$ cat src/rtl/msdap_pkg.sv
// Shared definitions for the MSDAP convolution scheduler: memory sizes,
// ALU op encoding and scheduler state encoding.
package msdap_pkg;

    localparam int ORDER     = 256;
    localparam int NUM_RJ    = 16;
    localparam int NUM_COEFF = 512;

    // ALU op bits: bit0 selects subtract, bit1 requests a right shift after the add.
    localparam logic [1:0] OP_ADD   = 2'b00;
    localparam logic [1:0] OP_SUB   = 2'b01;
    localparam logic [1:0] OP_SHIFT = 2'b10;

    typedef enum logic [2:0] {
        S_IDLE,
        S_CLR,
        S_RUN,
        S_LATCH,
        S_DONE
    } state_t;

endpackage

$ cat src/rtl/msdap_group_counter.sv
// Walks the RJ groups of one channel: tracks the group index and the position
// inside the group, and flags the shift op and the final group.
module msdap_group_counter #(
    parameter int NUM_RJ = msdap_pkg::NUM_RJ,
    parameter int CNT_W  = 8
) (
    input  logic                      sclk,
    input  logic                      reset,
    input  logic                      clr,
    input  logic                      step,
    input  logic [CNT_W-1:0]          rj_data,
    output logic [$clog2(NUM_RJ)-1:0] rj_idx,
    output logic                      zero_group,
    output logic                      shift,
    output logic                      last_group
);

    localparam int RW = $clog2(NUM_RJ);

    logic [CNT_W-1:0] cnt;

    // An empty group still costs one op, and that op is its shift.
    assign zero_group = (rj_data == '0);
    assign shift      = zero_group || (cnt == rj_data - CNT_W'(1));
    assign last_group = (rj_idx == RW'(NUM_RJ - 1));

    // NOTE: state registers use non-blocking assignments so every flop samples pre-edge values.
    always_ff @(posedge sclk or posedge reset) begin
        if (reset) begin
            rj_idx <= '0;
            cnt    <= '0;
        end else if (clr) begin
            rj_idx <= '0;
            cnt    <= '0;
        end else if (step) begin
            if (shift) begin
                rj_idx <= rj_idx + RW'(1);
                cnt    <= '0;
            end else begin
                cnt <= cnt + CNT_W'(1);
            end
        end
    end

endmodule

$ cat src/rtl/msdap_conv_scheduler.sv
// Sequences the shared ALU through the sign/delay coefficient schedule for the
// left then right channel each time a new sample frame arrives.
module msdap_conv_scheduler #(
    parameter int ORDER     = msdap_pkg::ORDER,
    parameter int NUM_RJ    = msdap_pkg::NUM_RJ,
    parameter int NUM_COEFF = msdap_pkg::NUM_COEFF
) (
    input  logic                         sclk,
    input  logic                         reset,
    input  logic                         start_frame,
    input  logic [$clog2(ORDER)-1:0]     n_ptr,
    output logic [$clog2(NUM_RJ)-1:0]    rj_addr,
    input  logic [7:0]                   rj_data,
    output logic [$clog2(NUM_COEFF)-1:0] coeff_addr,
    input  logic [$clog2(ORDER):0]       coeff_data,
    output logic [$clog2(ORDER)-1:0]     data_addr,
    output logic                         chan,
    output logic                         alu_valid,
    output logic [1:0]                   alu_op,
    output logic                         alu_zero,
    output logic                         alu_clr,
    output logic                         result_latch,
    output logic                         busy,
    output logic                         done,
    output logic                         overrun
);

    import msdap_pkg::*;

    localparam int DW = $clog2(ORDER);
    localparam int CW = $clog2(NUM_COEFF);

    state_t        state;
    state_t        state_next;
    logic [DW-1:0] n_reg;
    logic [CW-1:0] coeff_idx;
    logic          grp_clr;
    logic          grp_zero;
    logic          grp_shift;
    logic          grp_last;

    msdap_group_counter #(
        .NUM_RJ (NUM_RJ),
        .CNT_W  (8)
    ) u_group_counter (
        .sclk       (sclk),
        .reset      (reset),
        .clr        (grp_clr),
        .step       (alu_valid),
        .rj_data    (rj_data),
        .rj_idx     (rj_addr),
        .zero_group (grp_zero),
        .shift      (grp_shift),
        .last_group (grp_last)
    );

    assign coeff_addr = coeff_idx;
    assign busy       = (state != S_IDLE);

    always_ff @(posedge sclk or posedge reset) begin
        if (reset) begin
            state     <= S_IDLE;
            chan      <= 1'b0;
            n_reg     <= '0;
            coeff_idx <= '0;
            overrun   <= 1'b0;
        end else begin
            state   <= state_next;
            // A frame arriving mid-schedule is dropped; only the flag records it.
            overrun <= start_frame && (state != S_IDLE);
            if (state == S_IDLE && start_frame) begin
                chan      <= 1'b0;
                n_reg     <= n_ptr;
                coeff_idx <= '0;
            end
            if (state == S_LATCH && !chan) begin
                chan <= 1'b1;
            end
            // Coefficient index runs on across both channels and wraps naturally.
            if (state == S_RUN && !grp_zero) begin
                coeff_idx <= coeff_idx + CW'(1);
            end
        end
    end

    always_comb begin
        // NOTE: every output gets a default first so no branch can infer a latch.
        state_next   = state;
        grp_clr      = 1'b0;
        alu_valid    = 1'b0;
        alu_op       = OP_ADD;
        alu_zero     = 1'b0;
        alu_clr      = 1'b0;
        result_latch = 1'b0;
        done         = 1'b0;
        data_addr    = '0;

        case (state)
            S_IDLE: begin
                if (start_frame) begin
                    state_next = S_CLR;
                end
            end
            S_CLR: begin
                alu_clr    = 1'b1;
                grp_clr    = 1'b1;
                state_next = S_RUN;
            end
            S_RUN: begin
                alu_valid = 1'b1;
                data_addr = n_reg - coeff_data[DW-1:0];
                if (grp_zero) begin
                    alu_zero = 1'b1;
                    alu_op   = OP_SHIFT;
                end else begin
                    alu_op = (coeff_data[DW] ? OP_SUB : OP_ADD) |
                             (grp_shift ? OP_SHIFT : OP_ADD);
                end
                if (grp_shift && grp_last) begin
                    state_next = S_LATCH;
                end
            end
            S_LATCH: begin
                result_latch = 1'b1;
                state_next   = chan ? S_DONE : S_CLR;
            end
            S_DONE: begin
                done       = 1'b1;
                state_next = S_IDLE;
            end
            default: begin
                state_next = S_IDLE;
            end
        endcase
    end

endmodule

$ cat config.mk
export PLATFORM = ihp-sg13g2
export DESIGN_NAME = msdap_conv_scheduler
export DESIGN_NICKNAME = d
export VERILOG_FILES = /design/src/rtl/msdap_pkg.sv /design/src/rtl/msdap_group_counter.sv /design/src/rtl/msdap_conv_scheduler.sv
export SDC_FILE = /design/constraint.sdc
export NUM_CORES = 1
export LEC_CHECK = 0
export ABC_CLOCK_PERIOD_IN_PS = 1700
export BUFFER_PORTS_ARGS = -buffer_cell sg13g2_buf_4
export CAP_MARGIN = 0
export CORE_ASPECT_RATIO = 0.75
export CORE_UTILIZATION = 55
export CTS_CLUSTER_DIAMETER = 150
export DETAILED_ROUTE_END_ITERATION = 12
export PLACE_DENSITY = 0.89
export SYNTH_ARGS = -nofsm -noshare
export SYNTH_HDL_FRONTEND = slang
export SYNTH_SLANG_ARGS = --single-unit
$ cat constraint.sdc
create_clock -name sclk -period 1.7 [get_ports sclk]
set_clock_uncertainty 0.15 [all_clocks]
set_input_delay 0.085 -clock sclk [delete_from_list [all_inputs] [get_ports sclk]]
set_output_delay 0.085 -clock sclk [all_outputs]
set_load 0.02 [all_outputs]
==> results of run 1 <==
worst paths after layout:
kind	from	to	slack, ps	cells past startpoint
hold / removal	reset	u_group_counter.rj_idx[1]	30	2
min in group sclk	coeff_addr[5]	coeff_addr[5]	160	1
hold reg to reg	coeff_addr[5]	coeff_addr[5]	160	1
max in group asynchronous	reset	u_group_counter.cnt[7]	1050	3
setup / recovery	u_group_counter.cnt[6]	u_group_counter.rj_idx[2]	-10	9
setup reg to reg	u_group_counter.cnt[6]	u_group_counter.rj_idx[2]	-10	9
metal layers:
metal	vias to the layer above	track usage, %
Metal4	4	0.350
Metal3	88	11.5
Metal5	-	0
Metal1	1177	-
Metal2	1041	22.5
worst max-delay path, delay by kind of cell (launching register included):
family,cells,cell delay [ps]
flops,1,200
simple gates,2,310
buf+inv,2,230
xor+xnor,1,130
compound gates,3,400
mux,1,160
kinds of logic after synthesis:
kind of cell              synth area share, %
and+or+nand+nor                          28.2
AOI/OAI and AO/OA                        12.4
DFF                                      41.7
buffers and inverters                    4.63
xor gates and xnor gates                 7.63
muxes                                    5.45
cell type report:
| class | instances | area (sq um) | area share (%) |
|---|---|---|---|
| Inverter | 16 | 88.9 | 1.63 |
| Multi-Input combinational cell | 207 | 2160 | 39.6 |
| Clock buffer | 9 | 131 | 2.40 |
| Clock inverter | 6 | 32.7 | 0.600 |
| Timing Repair Buffer | 113 | 1360 | 24.9 |
| Sequential cell | 34 | 1680 | 30.8 |
power by group through the flow:
stage / combinational [mW] / sequential [mW] / clock (mW)
2_1_floorplan: 0.817 / 1.55 / 0
5_1_grt: 1.54 / 1.61 / 0.443
3_3_place_gp: 1.26 / 1.56 / 0
6_report: 1.40 / 1.58 / 0.395
3_5_place_dp: 1.29 / 1.57 / 0
4_1_cts: 1.34 / 1.57 / 0.398
repair_timing:
item	in CTS	in global routing
hold buffers	9	0
gates resized for setup	3	14
pin swaps	5	13
setup endpoints to repair	3	11
endpoints found under the hold margin	9	0
setup buffers	4	26
layout by cell type, fill, tap and decap left out, types with 6 or more instances in the layout:
cell,count
a21oi_1,7
a221oi_1,7
and2_1,12
buf_1,40
buf_4,66
dfrbpq_1,27
dfrbpq_2,7
dlygate4sd3_1,9
inv_1,21
mux2_1,12
nand2_1,19
nand2b_1,11
nand3_1,15
nor2_1,27
nor2b_1,11
nor3_1,6
o21ai_1,26
xnor2_1,12
xor2_1,9
per-stage QoR:
step                      instances  setup WS [ps]
after floorplan                 266            252
after global placement          331            118
after detailed placement        331           77.3
after CTS                       359           1.71
after global routing            385           -134
final                           385          -12.3
==> metrics.md, run 1 <==
| Metric | Value |
|---|---|
| Drt pass-1 iters | `4` |
| Site Rows | `19` |
| Total vias in the final route | `2310` |
| Total number of yosys warnings | `1` |
| Post-place instance area | `roughly 0.0049 sq mm` |
| Int Power | `about 2.3 mW` |
| Synthesized area | `0.00400 sq mm` |
| Initial antenna violation count | `0` |
| Crit-path max cell delay | `about 200 ps` |
| CP required | `1630 ps` |
| Global Route Usage Sum | `roughly 8.3%` |
| IO buf count | `58` |
| Leakage | `between 150 and 200 nW` |
| Maxcap violations | `0` |
| Die W | `133 microns` |
| Routed WL | `approximately 9600 microns` |
| Tcrit/Tclk final | `101%` |
| Most frequent cell after synthesis | `dfrbpq_1` |
| Maximum buffer depth of the clock tree | `2` |
| Max-fanout violation count | `0` |
| Highest metal used | `Metal5` |
| DRC | `0` |
| Yosys cell types | `31` |
| Cells after Synth | `266` |
| Setup ws final | `-12.3 ps` |
| Combinational share of power | `just over 40%` |
| Top FF cell, synth | `dfrbpq_1` |
| DRT antenna net count | `0` |
| Core area | `roughly 0.007 sq mm` |
| Crit-path cells | `xor2_1 -> nand3b_1 -> mux2_1 -> a221oi_1 -> a221oi_1 -> buf_2 -> buf_1 -> or3_1 -> a21oi_1` |
| Metal4 wire length | `583 microns` |
| Clock Latency Late Sink | `220 ps` |
| Slew HR | `86.5%` |
| #FFs+latches synth | `34` |
| Sequential area share after synthesis | `between 40% and 50%` |
| Final net count | `409` |
| Max reg flops | `9` |
| TNS Setup | `-23.2 ps` |
| FILL cells | `264` |
| Sw frac | `32.2%` |
| DP HPWL | `6530 microns` |
| Endpoints failing setup | `3` |
| CTS buffer count | `9` |
| Syn_nets | `a little under 300` |
| Antenna diode count | `0` |
| WL Metal2 | `5370 microns` |
| Post-route minimum period | `1710 ps` |
| Worst Path Max Fanout | `4` |
| Largest net degree at the start of global routing | `9` |
| Design Area, Final | `0.00545 sq mm` |
| Nature of the critical path startpoint | `register` |
| Vias per Instance | `6.00` |
| Initial DRC Count | `141` |
| Number of global-route vias before repair | `2095` |
| Slew Viols, Final | `0` |
| Arrival time of the worst setup path | `1650 ps` |
| Largest cells by area after synthesis | `dfrbpq_1 (42%), o21ai_1 (5.9%), mux2_1 (5.4%)` |
| Top-area cell type share of the netlist area | `roughly two fifths` |
| Failing checks | `negative setup slack` |
| Crit-path most repeated cell | `a221oi_1` |
| Power per standard cell area | `a little over 600 mW/mm^2` |
| CTS tree | `built` |
| Synth top cells by count | `dfrbpq_1 (34), nor2_1 (28), o21ai_1 (26), nand2_1 (20), inv_1 (16)` |
| Clk sink count | `34` |
| Clock H-tree levels | `3` |
| CTS clock-pin slew for the worst setup and hold paths | `40 ps` |
| Status | `complete, but fails checks` |
| Clock Power Share | `11.7%` |
| Initial Util | `56.8%` |
| Slew @ Worst Pin | `338 ps` |
| Post-synth top area cell | `dfrbpq_1` |
| Routed wire length per instance | `24.9 microns` |
| RSZ-0062 raised after global routing | `true` |
| Sw power | `roughly 1.1 mW` |
| Metal3 routed WL | `~3600 microns` |
| Final core utilization | `77.4%` |
| Maximum vdd drop | `between 0.005 and 0.006 V` |
| Total grt overflow | `0` |
| Worst Hold Class | `in -> async` |
| GPL Wtd Cong | `between 0.4 and 0.5` |
| Slowest cell on the critical path | `dfrbpq_2` |
| Fmax | `584 MHz` |
| Tot Pwr | `3.38 mW` |
| CP Capture Type | `register` |
| WS Path Type | `reg -> reg` |
| # IOs | `59` |
| # Taps | `0` |
| Average size of a mapped cell | `15.0 sq um` |
| Fraction of layout cells with a size suffix above 1 | `22.6%` |
| Count of final hold-check violations | `0` |
| Die H | `between 100 and 150 microns` |
| Share of power burned in registers | `46.8%` |
| Final hold slack | `31.7 ps` |
| Die area | `0.0145 sq mm` |
| First-pass GRT wire length | `13400 microns` |
| CTS root buffer | `buf_4` |
| Synthesis-to-layout area growth | `36.2%` |
(Power assumes the default switching activity.)
==> inputs of run 2 (changes only) <==
Settings changed: ABC_AREA set to 1, CORE_UTILIZATION 55 to 54.
==> metrics.md, run 2 <==
| Metric | Value |
|---|---|
| Endpoints failing setup | `0 (was 3)` |
| Die H | `107 microns (was 109 microns)` |
| Routed wire length per instance | `20.7 microns (was 24.9 microns)` |
| IO buf count | `58 (unchanged)` |
| Top FF cell, synth | `dfrbpq_1 (unchanged)` |
| Leakage | `125 nW (was 150 nW)` |
| Slew Viols, Final | `0 (unchanged)` |
| Clock Latency Late Sink | `220 ps (about the same)` |
| Power per standard cell area | `679 mW/mm^2 (was 621 mW/mm^2)` |
| Top-area cell type share of the netlist area | `44.8% (was 41.7%)` |
| CP required | `1460 ps (was 1630 ps)` |
| Syn_nets | `295 (was 294)` |
| Drt pass-1 iters | `4 (unchanged)` |
| Total grt overflow | `0 (unchanged)` |
| Initial Util | `57.4% (was 56.8%)` |
| Fraction of layout cells with a size suffix above 1 | `25.3% (was 22.6%)` |
| TNS Setup | `0 ps (was -23.2 ps)` |
| Maximum vdd drop | `0.00558 V (was 0.00573 V)` |
| Largest net degree at the start of global routing | `9 (unchanged)` |
| Synthesis-to-layout area growth | `35.8% (was 36.2%)` |
| Fmax | `624 MHz (was 584 MHz)` |
| Status | `completed (was complete, but fails checks)` |
| # IOs | `59 (unchanged)` |
| Post-route non-filler standard cell count | `367 (was 385)` |
| Nature of the critical path startpoint | `register (unchanged)` |
| Clk sink count | `34 (unchanged)` |
| # Taps | `0 (unchanged)` |
| Post-synth top area cell | `dfrbpq_1 (unchanged)` |
| Final net count | `391 (was 409)` |
| Setup ws final | `97.9 ps (was -12.3 ps)` |
| Final hold slack | `5.84 ps (was 31.7 ps)` |
| Synthesized area | `0.00371 sq mm (was 0.00400 sq mm)` |
| First-pass GRT wire length | `11800 microns (was 13400 microns)` |
| DRT antenna net count | `0 (unchanged)` |
| CTS buffer count | `9 (unchanged)` |
| Die area | `0.0140 sq mm (was 0.0145 sq mm)` |
| Initial antenna violation count | `0 (unchanged)` |
| Antenna diode count | `0 (unchanged)` |
| Yosys cell types | `26 (was 31)` |
| RSZ-0062 raised after global routing | `true (unchanged)` |
| Maximum buffer depth of the clock tree | `2 (unchanged)` |
| Number of global-route vias before repair | `1890 (was 2095)` |
| Die W | `131 microns (was 133 microns)` |
| Total number of yosys warnings | `1 (unchanged)` |
| DP HPWL | `5830 microns (was 6530 microns)` |
| Tcrit/Tclk final | `94.2% (was 101%)` |
| Most frequent cell after synthesis | `nand2_1 (was dfrbpq_1)` |
| CTS clock-pin slew for the worst setup and hold paths | `40 ps (about the same)` |
| CTS tree | `built (unchanged)` |
| Core area | `0.00647 sq mm (was 0.00703 sq mm)` |
| FILL cells | `301 (was 264)` |
| Place WS | `142 ps (was 77.3 ps)` |
| Average size of a mapped cell | `13.9 sq um (was 15.0 sq um)` |
| Initial DRC Count | `124 (was 141)` |
| Arrival time of the worst setup path | `1370 ps (was 1650 ps)` |
| Worst Hold Class | `in -> async (unchanged)` |
| Count of final hold-check violations | `0 (unchanged)` |
| Slew HR | `88.9% (was 86.5%)` |
| CTS root buffer | `buf_4 (unchanged)` |
| Vias per Instance | `5.36 (was 6.00)` |
| Slew @ Worst Pin | `279 ps (was 338 ps)` |
| CP Capture Type | `output pin (was register)` |
| Cells after Synth | `267 (was 266)` |
| Total vias in the final route | `1967 (was 2310)` |
| Most frequent cells in the layout | `buf_4 (67), inv_1 (43), nand2_1 (41), dfrbpq_1 (31), nor2_1 (27) (was buf_4 (66), buf_1 (40), nor2_1 (27), dfrbpq_1 (27), o21ai_1 (26))` |
| GPL Wtd Cong | `0.506 (was 0.487)` |
| Global Route Usage Sum | `7.68% (was 8.26%)` |
| Max-fanout violation count | `0 (unchanged)` |
| Largest cells by area after synthesis | `dfrbpq_1 (45%), nand2_1 (9.6%), nor2_1 (5.9%) (was dfrbpq_1 (42%), o21ai_1 (5.9%), mux2_1 (5.4%))` |
| Routed WL | `7610 microns (was 9570 microns)` |
| Site Rows | `18 (was 19)` |
| Tot Pwr | `3.43 mW (was 3.38 mW)` |
| Commonest non-fill, non-tap cell in the layout | `buf_4 (unchanged)` |
| Sequential area share after synthesis | `44.8% (was 41.7%)` |
| Post-route minimum period | `1600 ps (was 1710 ps)` |
| Max reg flops | `9 (unchanged)` |
| WS Path Type | `reg -> out (was reg -> reg)` |
| Worst Path Max Fanout | `3 (was 4)` |
| Synth top cells by count | `nand2_1 (49), inv_1 (37), dfrbpq_1 (34), nor2_1 (30), nand3_1 (17) (was dfrbpq_1 (34), nor2_1 (28), o21ai_1 (26), nand2_1 (20), inv_1 (16))` |
| Dpl cells | `332 (was 331)` |
| #FFs+latches synth | `34 (unchanged)` |
| Maxcap violations | `0 (unchanged)` |
| DRC | `0 (unchanged)` |
| Clock H-tree levels | `3 (unchanged)` |
-- run 2: kinds of logic after synthesis --
group                     count (synthesis)  synth area share [%]
muxes                                     8                  3.91
AOI/OAI and AO/OA                        28                  6.94
DFF                                      34                  44.8
and+or+nand+nor                         136                  30.3
xor gates and xnor gates                 19                  7.43
buffers and inverters                    42                  6.55
-- run 2: layout make-up --
class | instances | area [sq um] | share of cell area [%]
clock buffers | 9 | 131 | 2.59
clock inverters | 6 | 32.7 | 0.648
flip-flops and latches | 34 | 1670 | 33.1
multi-input cells | 191 | 1850 | 36.6
inverters | 39 | 220 | 4.35
repair buffers | 88 | 1140 | 22.7
-- run 2: repair_timing --
item	in CTS	in global routing
pin swaps	1	5
endpoints found under the hold margin	10	0
setup buffers	0	11
hold buffers	9	0
gates resized for setup	5	9
setup endpoints to repair	1	3
-- run 2: worst max-delay path, stage by stage (launching register included) --
cell and delay [ps]:
dfrbpq_2 200, nor2_2 40, o21ai_1 120, nand2_1 100
nand2_2 50, nand2_2 50, nand2_2 40, nand2_2 50
nand2_2 40, nand2_2 50, nand2_2 50, nand2_2 70
nand3_1 50, nand2_1 50, nor2b_1 70, buf_4 110
-- run 2: power breakdown --
part / internal (mW) / switching (mW) / total, mW
registers: 1.47 / 0.134 / 1.61
logic: 0.650 / 0.779 / 1.43
clock network: 0.204 / 0.184 / 0.388
total: 2.33 / 1.10 / 3.43
-- run 2: routing by layer --
| layer | share of wire, % | wire (microns) | track usage, % | vias up |
|---|---|---|---|---|
| Metal2 | 57 | 4340 | 21.5 | 844 |
| Metal4 | 4.0 | 301 | 0.143 | 0 |
| Metal3 | 39 | 2960 | 10.8 | 52 |
| Metal1 | - | - | - | 1071 |
| Metal5 | 0 | 0 | 0 | - |
-- run 2: per-stage QoR --
step | area [sq um] | utilization, %
after CTS | 4930 | 76.3
after global placement | 4610 | 71.2
after detailed placement | 4610 | 71.2
final | 5040 | 78.0
after floorplan | 3710 | -
after global routing | 5040 | 78.0
-- run 2: path summary, 6_finish.rpt --
check | slack, ps | startpoint | cells after the start | to
setup / recovery | 100 | n_reg[0] | 15 | data_addr[7]
hold / removal | 6 | reset | 2 | u_group_counter.cnt[1]
setup reg to reg | 130 | u_group_counter.cnt[1] | 14 | u_group_counter.cnt[5]
hold reg to reg | 160 | chan | 1 | state[2]
max in group asynchronous | 890 | reset | 4 | n_reg[2]
min in group sclk | 100 | rj_data[7] | 5 | state[0]
==> inputs of run 3 (changes only) <==
Settings changed: ABC_AREA 1 to not set, CORE_UTILIZATION 54 to 55, SKIP_LAST_GASP set to 1.
==> metrics.md, run 3 (synthesis results as in run 1) <==
| Metric | Value |
|---|---|
| Clock H-tree levels | `3 (unchanged)` |
| Commonest non-fill, non-tap cell in the layout | `buf_4 (unchanged)` |
| # Taps | `0 (unchanged)` |
| Setup ws final | `-25.7 ps (was 97.9 ps)` |
| Clk sink count | `34 (unchanged)` |
| Initial DRC Count | `187 (was 124)` |
| IO buf count | `58 (unchanged)` |
| Worst Path Max Fanout | `3 (unchanged)` |
| Fmax | `579 MHz (was 624 MHz)` |
| CTS root buffer | `buf_4 (unchanged)` |
| Global Route Usage Sum | `8.26% (was 7.68%)` |
| DP HPWL | `6530 microns (was 5830 microns)` |
| Largest net degree at the start of global routing | `9 (unchanged)` |
| Die W | `133 microns (was 131 microns)` |
| First-pass GRT wire length | `13400 microns (was 11800 microns)` |
| Metal2 Resource Use GR | `22.5% (was 21.5%)` |
| Initial Util | `56.8% (was 57.4%)` |
| Design Area, Final | `0.00544 sq mm (was 0.00504 sq mm)` |
| Arrival time of the worst setup path | `1670 ps (was 1370 ps)` |
| Fraction of layout cells with a size suffix above 1 | `22.3% (was 25.3%)` |
| Tot Pwr | `3.39 mW (was 3.43 mW)` |
| Core area | `0.00703 sq mm (was 0.00647 sq mm)` |
| GPL Wtd Cong | `0.487 (was 0.506)` |
| Worst setup path start | `u_group_counter.cnt[6] (was n_reg[0])` |
| # IOs | `59 (unchanged)` |
| Worst r2r path cells | `19 (was 14)` |
| Endpoints failing setup | `2 (was 0)` |
| Most frequent cells in the layout | `buf_4 (66), buf_1 (40), nor2_1 (27), dfrbpq_1 (27), o21ai_1 (26) (was buf_4 (67), inv_1 (43), nand2_1 (41), dfrbpq_1 (31), nor2_1 (27))` |
| Post-route non-filler standard cell count | `385 (was 367)` |
| Initial antenna violation count | `0 (unchanged)` |
| Count of final hold-check violations | `0 (unchanged)` |
| Failing checks | `negative setup slack` |
| Slew Viols, Final | `0 (unchanged)` |
| CTS clock-pin slew for the worst setup and hold paths | `40 ps (about the same)` |
| Maximum vdd drop | `0.00573 V (was 0.00558 V)` |
| DRC | `0 (unchanged)` |
| Reg2Reg Setup Slack | `-30 ps (was 130 ps)` |
| Post-place instance area | `0.00486 sq mm (was 0.00461 sq mm)` |
| CP Capture Type | `register (was output pin)` |
| Total grt overflow | `0 (unchanged)` |
| TNS Setup | `-36.8 ps (was 0 ps)` |
| CP required | `1640 ps (was 1460 ps)` |
| Leakage | `150 nW (was 125 nW)` |
| Max-fanout violation count | `0 (unchanged)` |
| Drt pass-1 iters | `4 (unchanged)` |
| Tcrit/Tclk final | `102% (was 94.2%)` |
| GRT Metal4 Usage | `0.350% (was 0.143%)` |
| DRT antenna net count | `0 (unchanged)` |
| Routed wire length per instance | `25.0 microns (was 20.7 microns)` |
| RR Startpoint | `u_group_counter.cnt[6] (was u_group_counter.cnt[1])` |
| Slew HR | `86.5% (was 88.9%)` |
| Place WS | `77.3 ps (was 142 ps)` |
| Die H | `109 microns (was 107 microns)` |
| Final net count | `409 (was 391)` |
| Number of global-route vias before repair | `2095 (was 1890)` |
| Total vias in the final route | `2348 (was 1967)` |
| Nature of the critical path startpoint | `register (unchanged)` |
| Maximum buffer depth of the clock tree | `2 (unchanged)` |
| GR peak layer | `Metal2 (unchanged)` |
| CTS tree | `built (unchanged)` |
| Site Rows | `19 (was 18)` |
| WS Path Type | `reg -> reg (was reg -> out)` |
| Grt Metal3 use | `11.5% (was 10.8%)` |
| Power per standard cell area | `624 mW/mm^2 (was 679 mW/mm^2)` |
| Post-route minimum period | `1730 ps (was 1600 ps)` |
| Routed WL | `9640 microns (was 7610 microns)` |
| RSZ-0062 raised after global routing | `true (unchanged)` |
| Vias per Instance | `6.10 (was 5.36)` |
| Antenna diode count | `0 (unchanged)` |
| Maxcap violations | `0 (unchanged)` |
| Status | `complete, but fails checks (was completed)` |
| Synthesis-to-layout area growth | `36.2% (was 35.8%)` |
| Max reg flops | `9 (unchanged)` |
| Clock Latency Late Sink | `220 ps (about the same)` |
| Die area | `0.0145 sq mm (was 0.0140 sq mm)` |
| Worst Hold Class | `in -> async (unchanged)` |
| Dpl cells | `331 (was 332)` |
| Reg2reg end | `u_group_counter.cnt[6] (was u_group_counter.cnt[5])` |
| Slew @ Worst Pin | `340 ps (was 279 ps)` |
| CTS buffer count | `9 (unchanged)` |
-- run 3: changes by cell type in the layout (fill, tap and decap cells not counted), sizes merged, moves of 5 or more --
| cell | delta |
|---|---|
| nand2 | -33 |
| buf | +25 |
| inv | -23 |
| and2 | +11 |
| o21ai | +10 |
| a221oi | +7 |
| nor2b | +5 |
| nor3 | -5 |
-- run 3: power breakdown --
| part | internal [mW] | switching [mW] |
|---|---|---|
| clock network | 0.204 | 0.196 |
| logic | 0.682 | 0.728 |
| registers | 1.40 | 0.180 |
-- run 3: worst max-delay path: stages (launching register included) --
cell      delay [ps]
dfrbpq_2         200
buf_1             80
buf_1             70
buf_1             70
buf_1             60
buf_1             60
buf_1             60
buf_1             70
buf_1             60
buf_1             60
buf_1             60
buf_1             70
buf_1             60
buf_1             60
buf_1             70
buf_1             70
buf_1             70
inv_1             50
nand4_1           90
o21ai_1           60
-- run 3: cell type report --
type / instances / area, sq um
inverters: 16 / 87.1
clock inverters: 6 / 32.7
fillers: 266 / 1590
flip-flops and latches: 34 / 1680
multi-input cells: 207 / 2160
repair buffers: 113 / 1360
clock buffers: 9 / 131
-- run 3: layer usage --
| metal | share of wire, % | routed length, microns |
|---|---|---|
| Metal3 | 38 | 3620 |
| Metal5 | 0 | 0 |
| Metal2 | 57 | 5460 |
| Metal4 | 5.8 | 557 |
-- run 3: per-stage QoR --
step	hold slack, ps	utilization [%]
floorplan	25.1	-
global placement	100	69.1
detailed placement	102	69.1
CTS	25.3	74.0
global route	15.7	77.4
finish	28.3	77.4
-- run 3: worst max path at each step --
stage	endpoint	slack, ps
detailed placement	coeff_addr[8]	80
floorplan	u_group_counter.cnt[4]	250
global placement	u_group_counter.cnt[2]	120
finish	u_group_counter.cnt[6]	-30
global route	data_addr[7]	-110
CTS	data_addr[7]	2
-- run 3: timing repair --
action                                  in CTS  in global routing
endpoints found under the setup margin       3                 11
pin swaps                                    5                 13
hold buffers                                 9                  0
setup buffers                                4                 26
resized for setup                            3                 13
endpoints found under the hold margin        9                  0
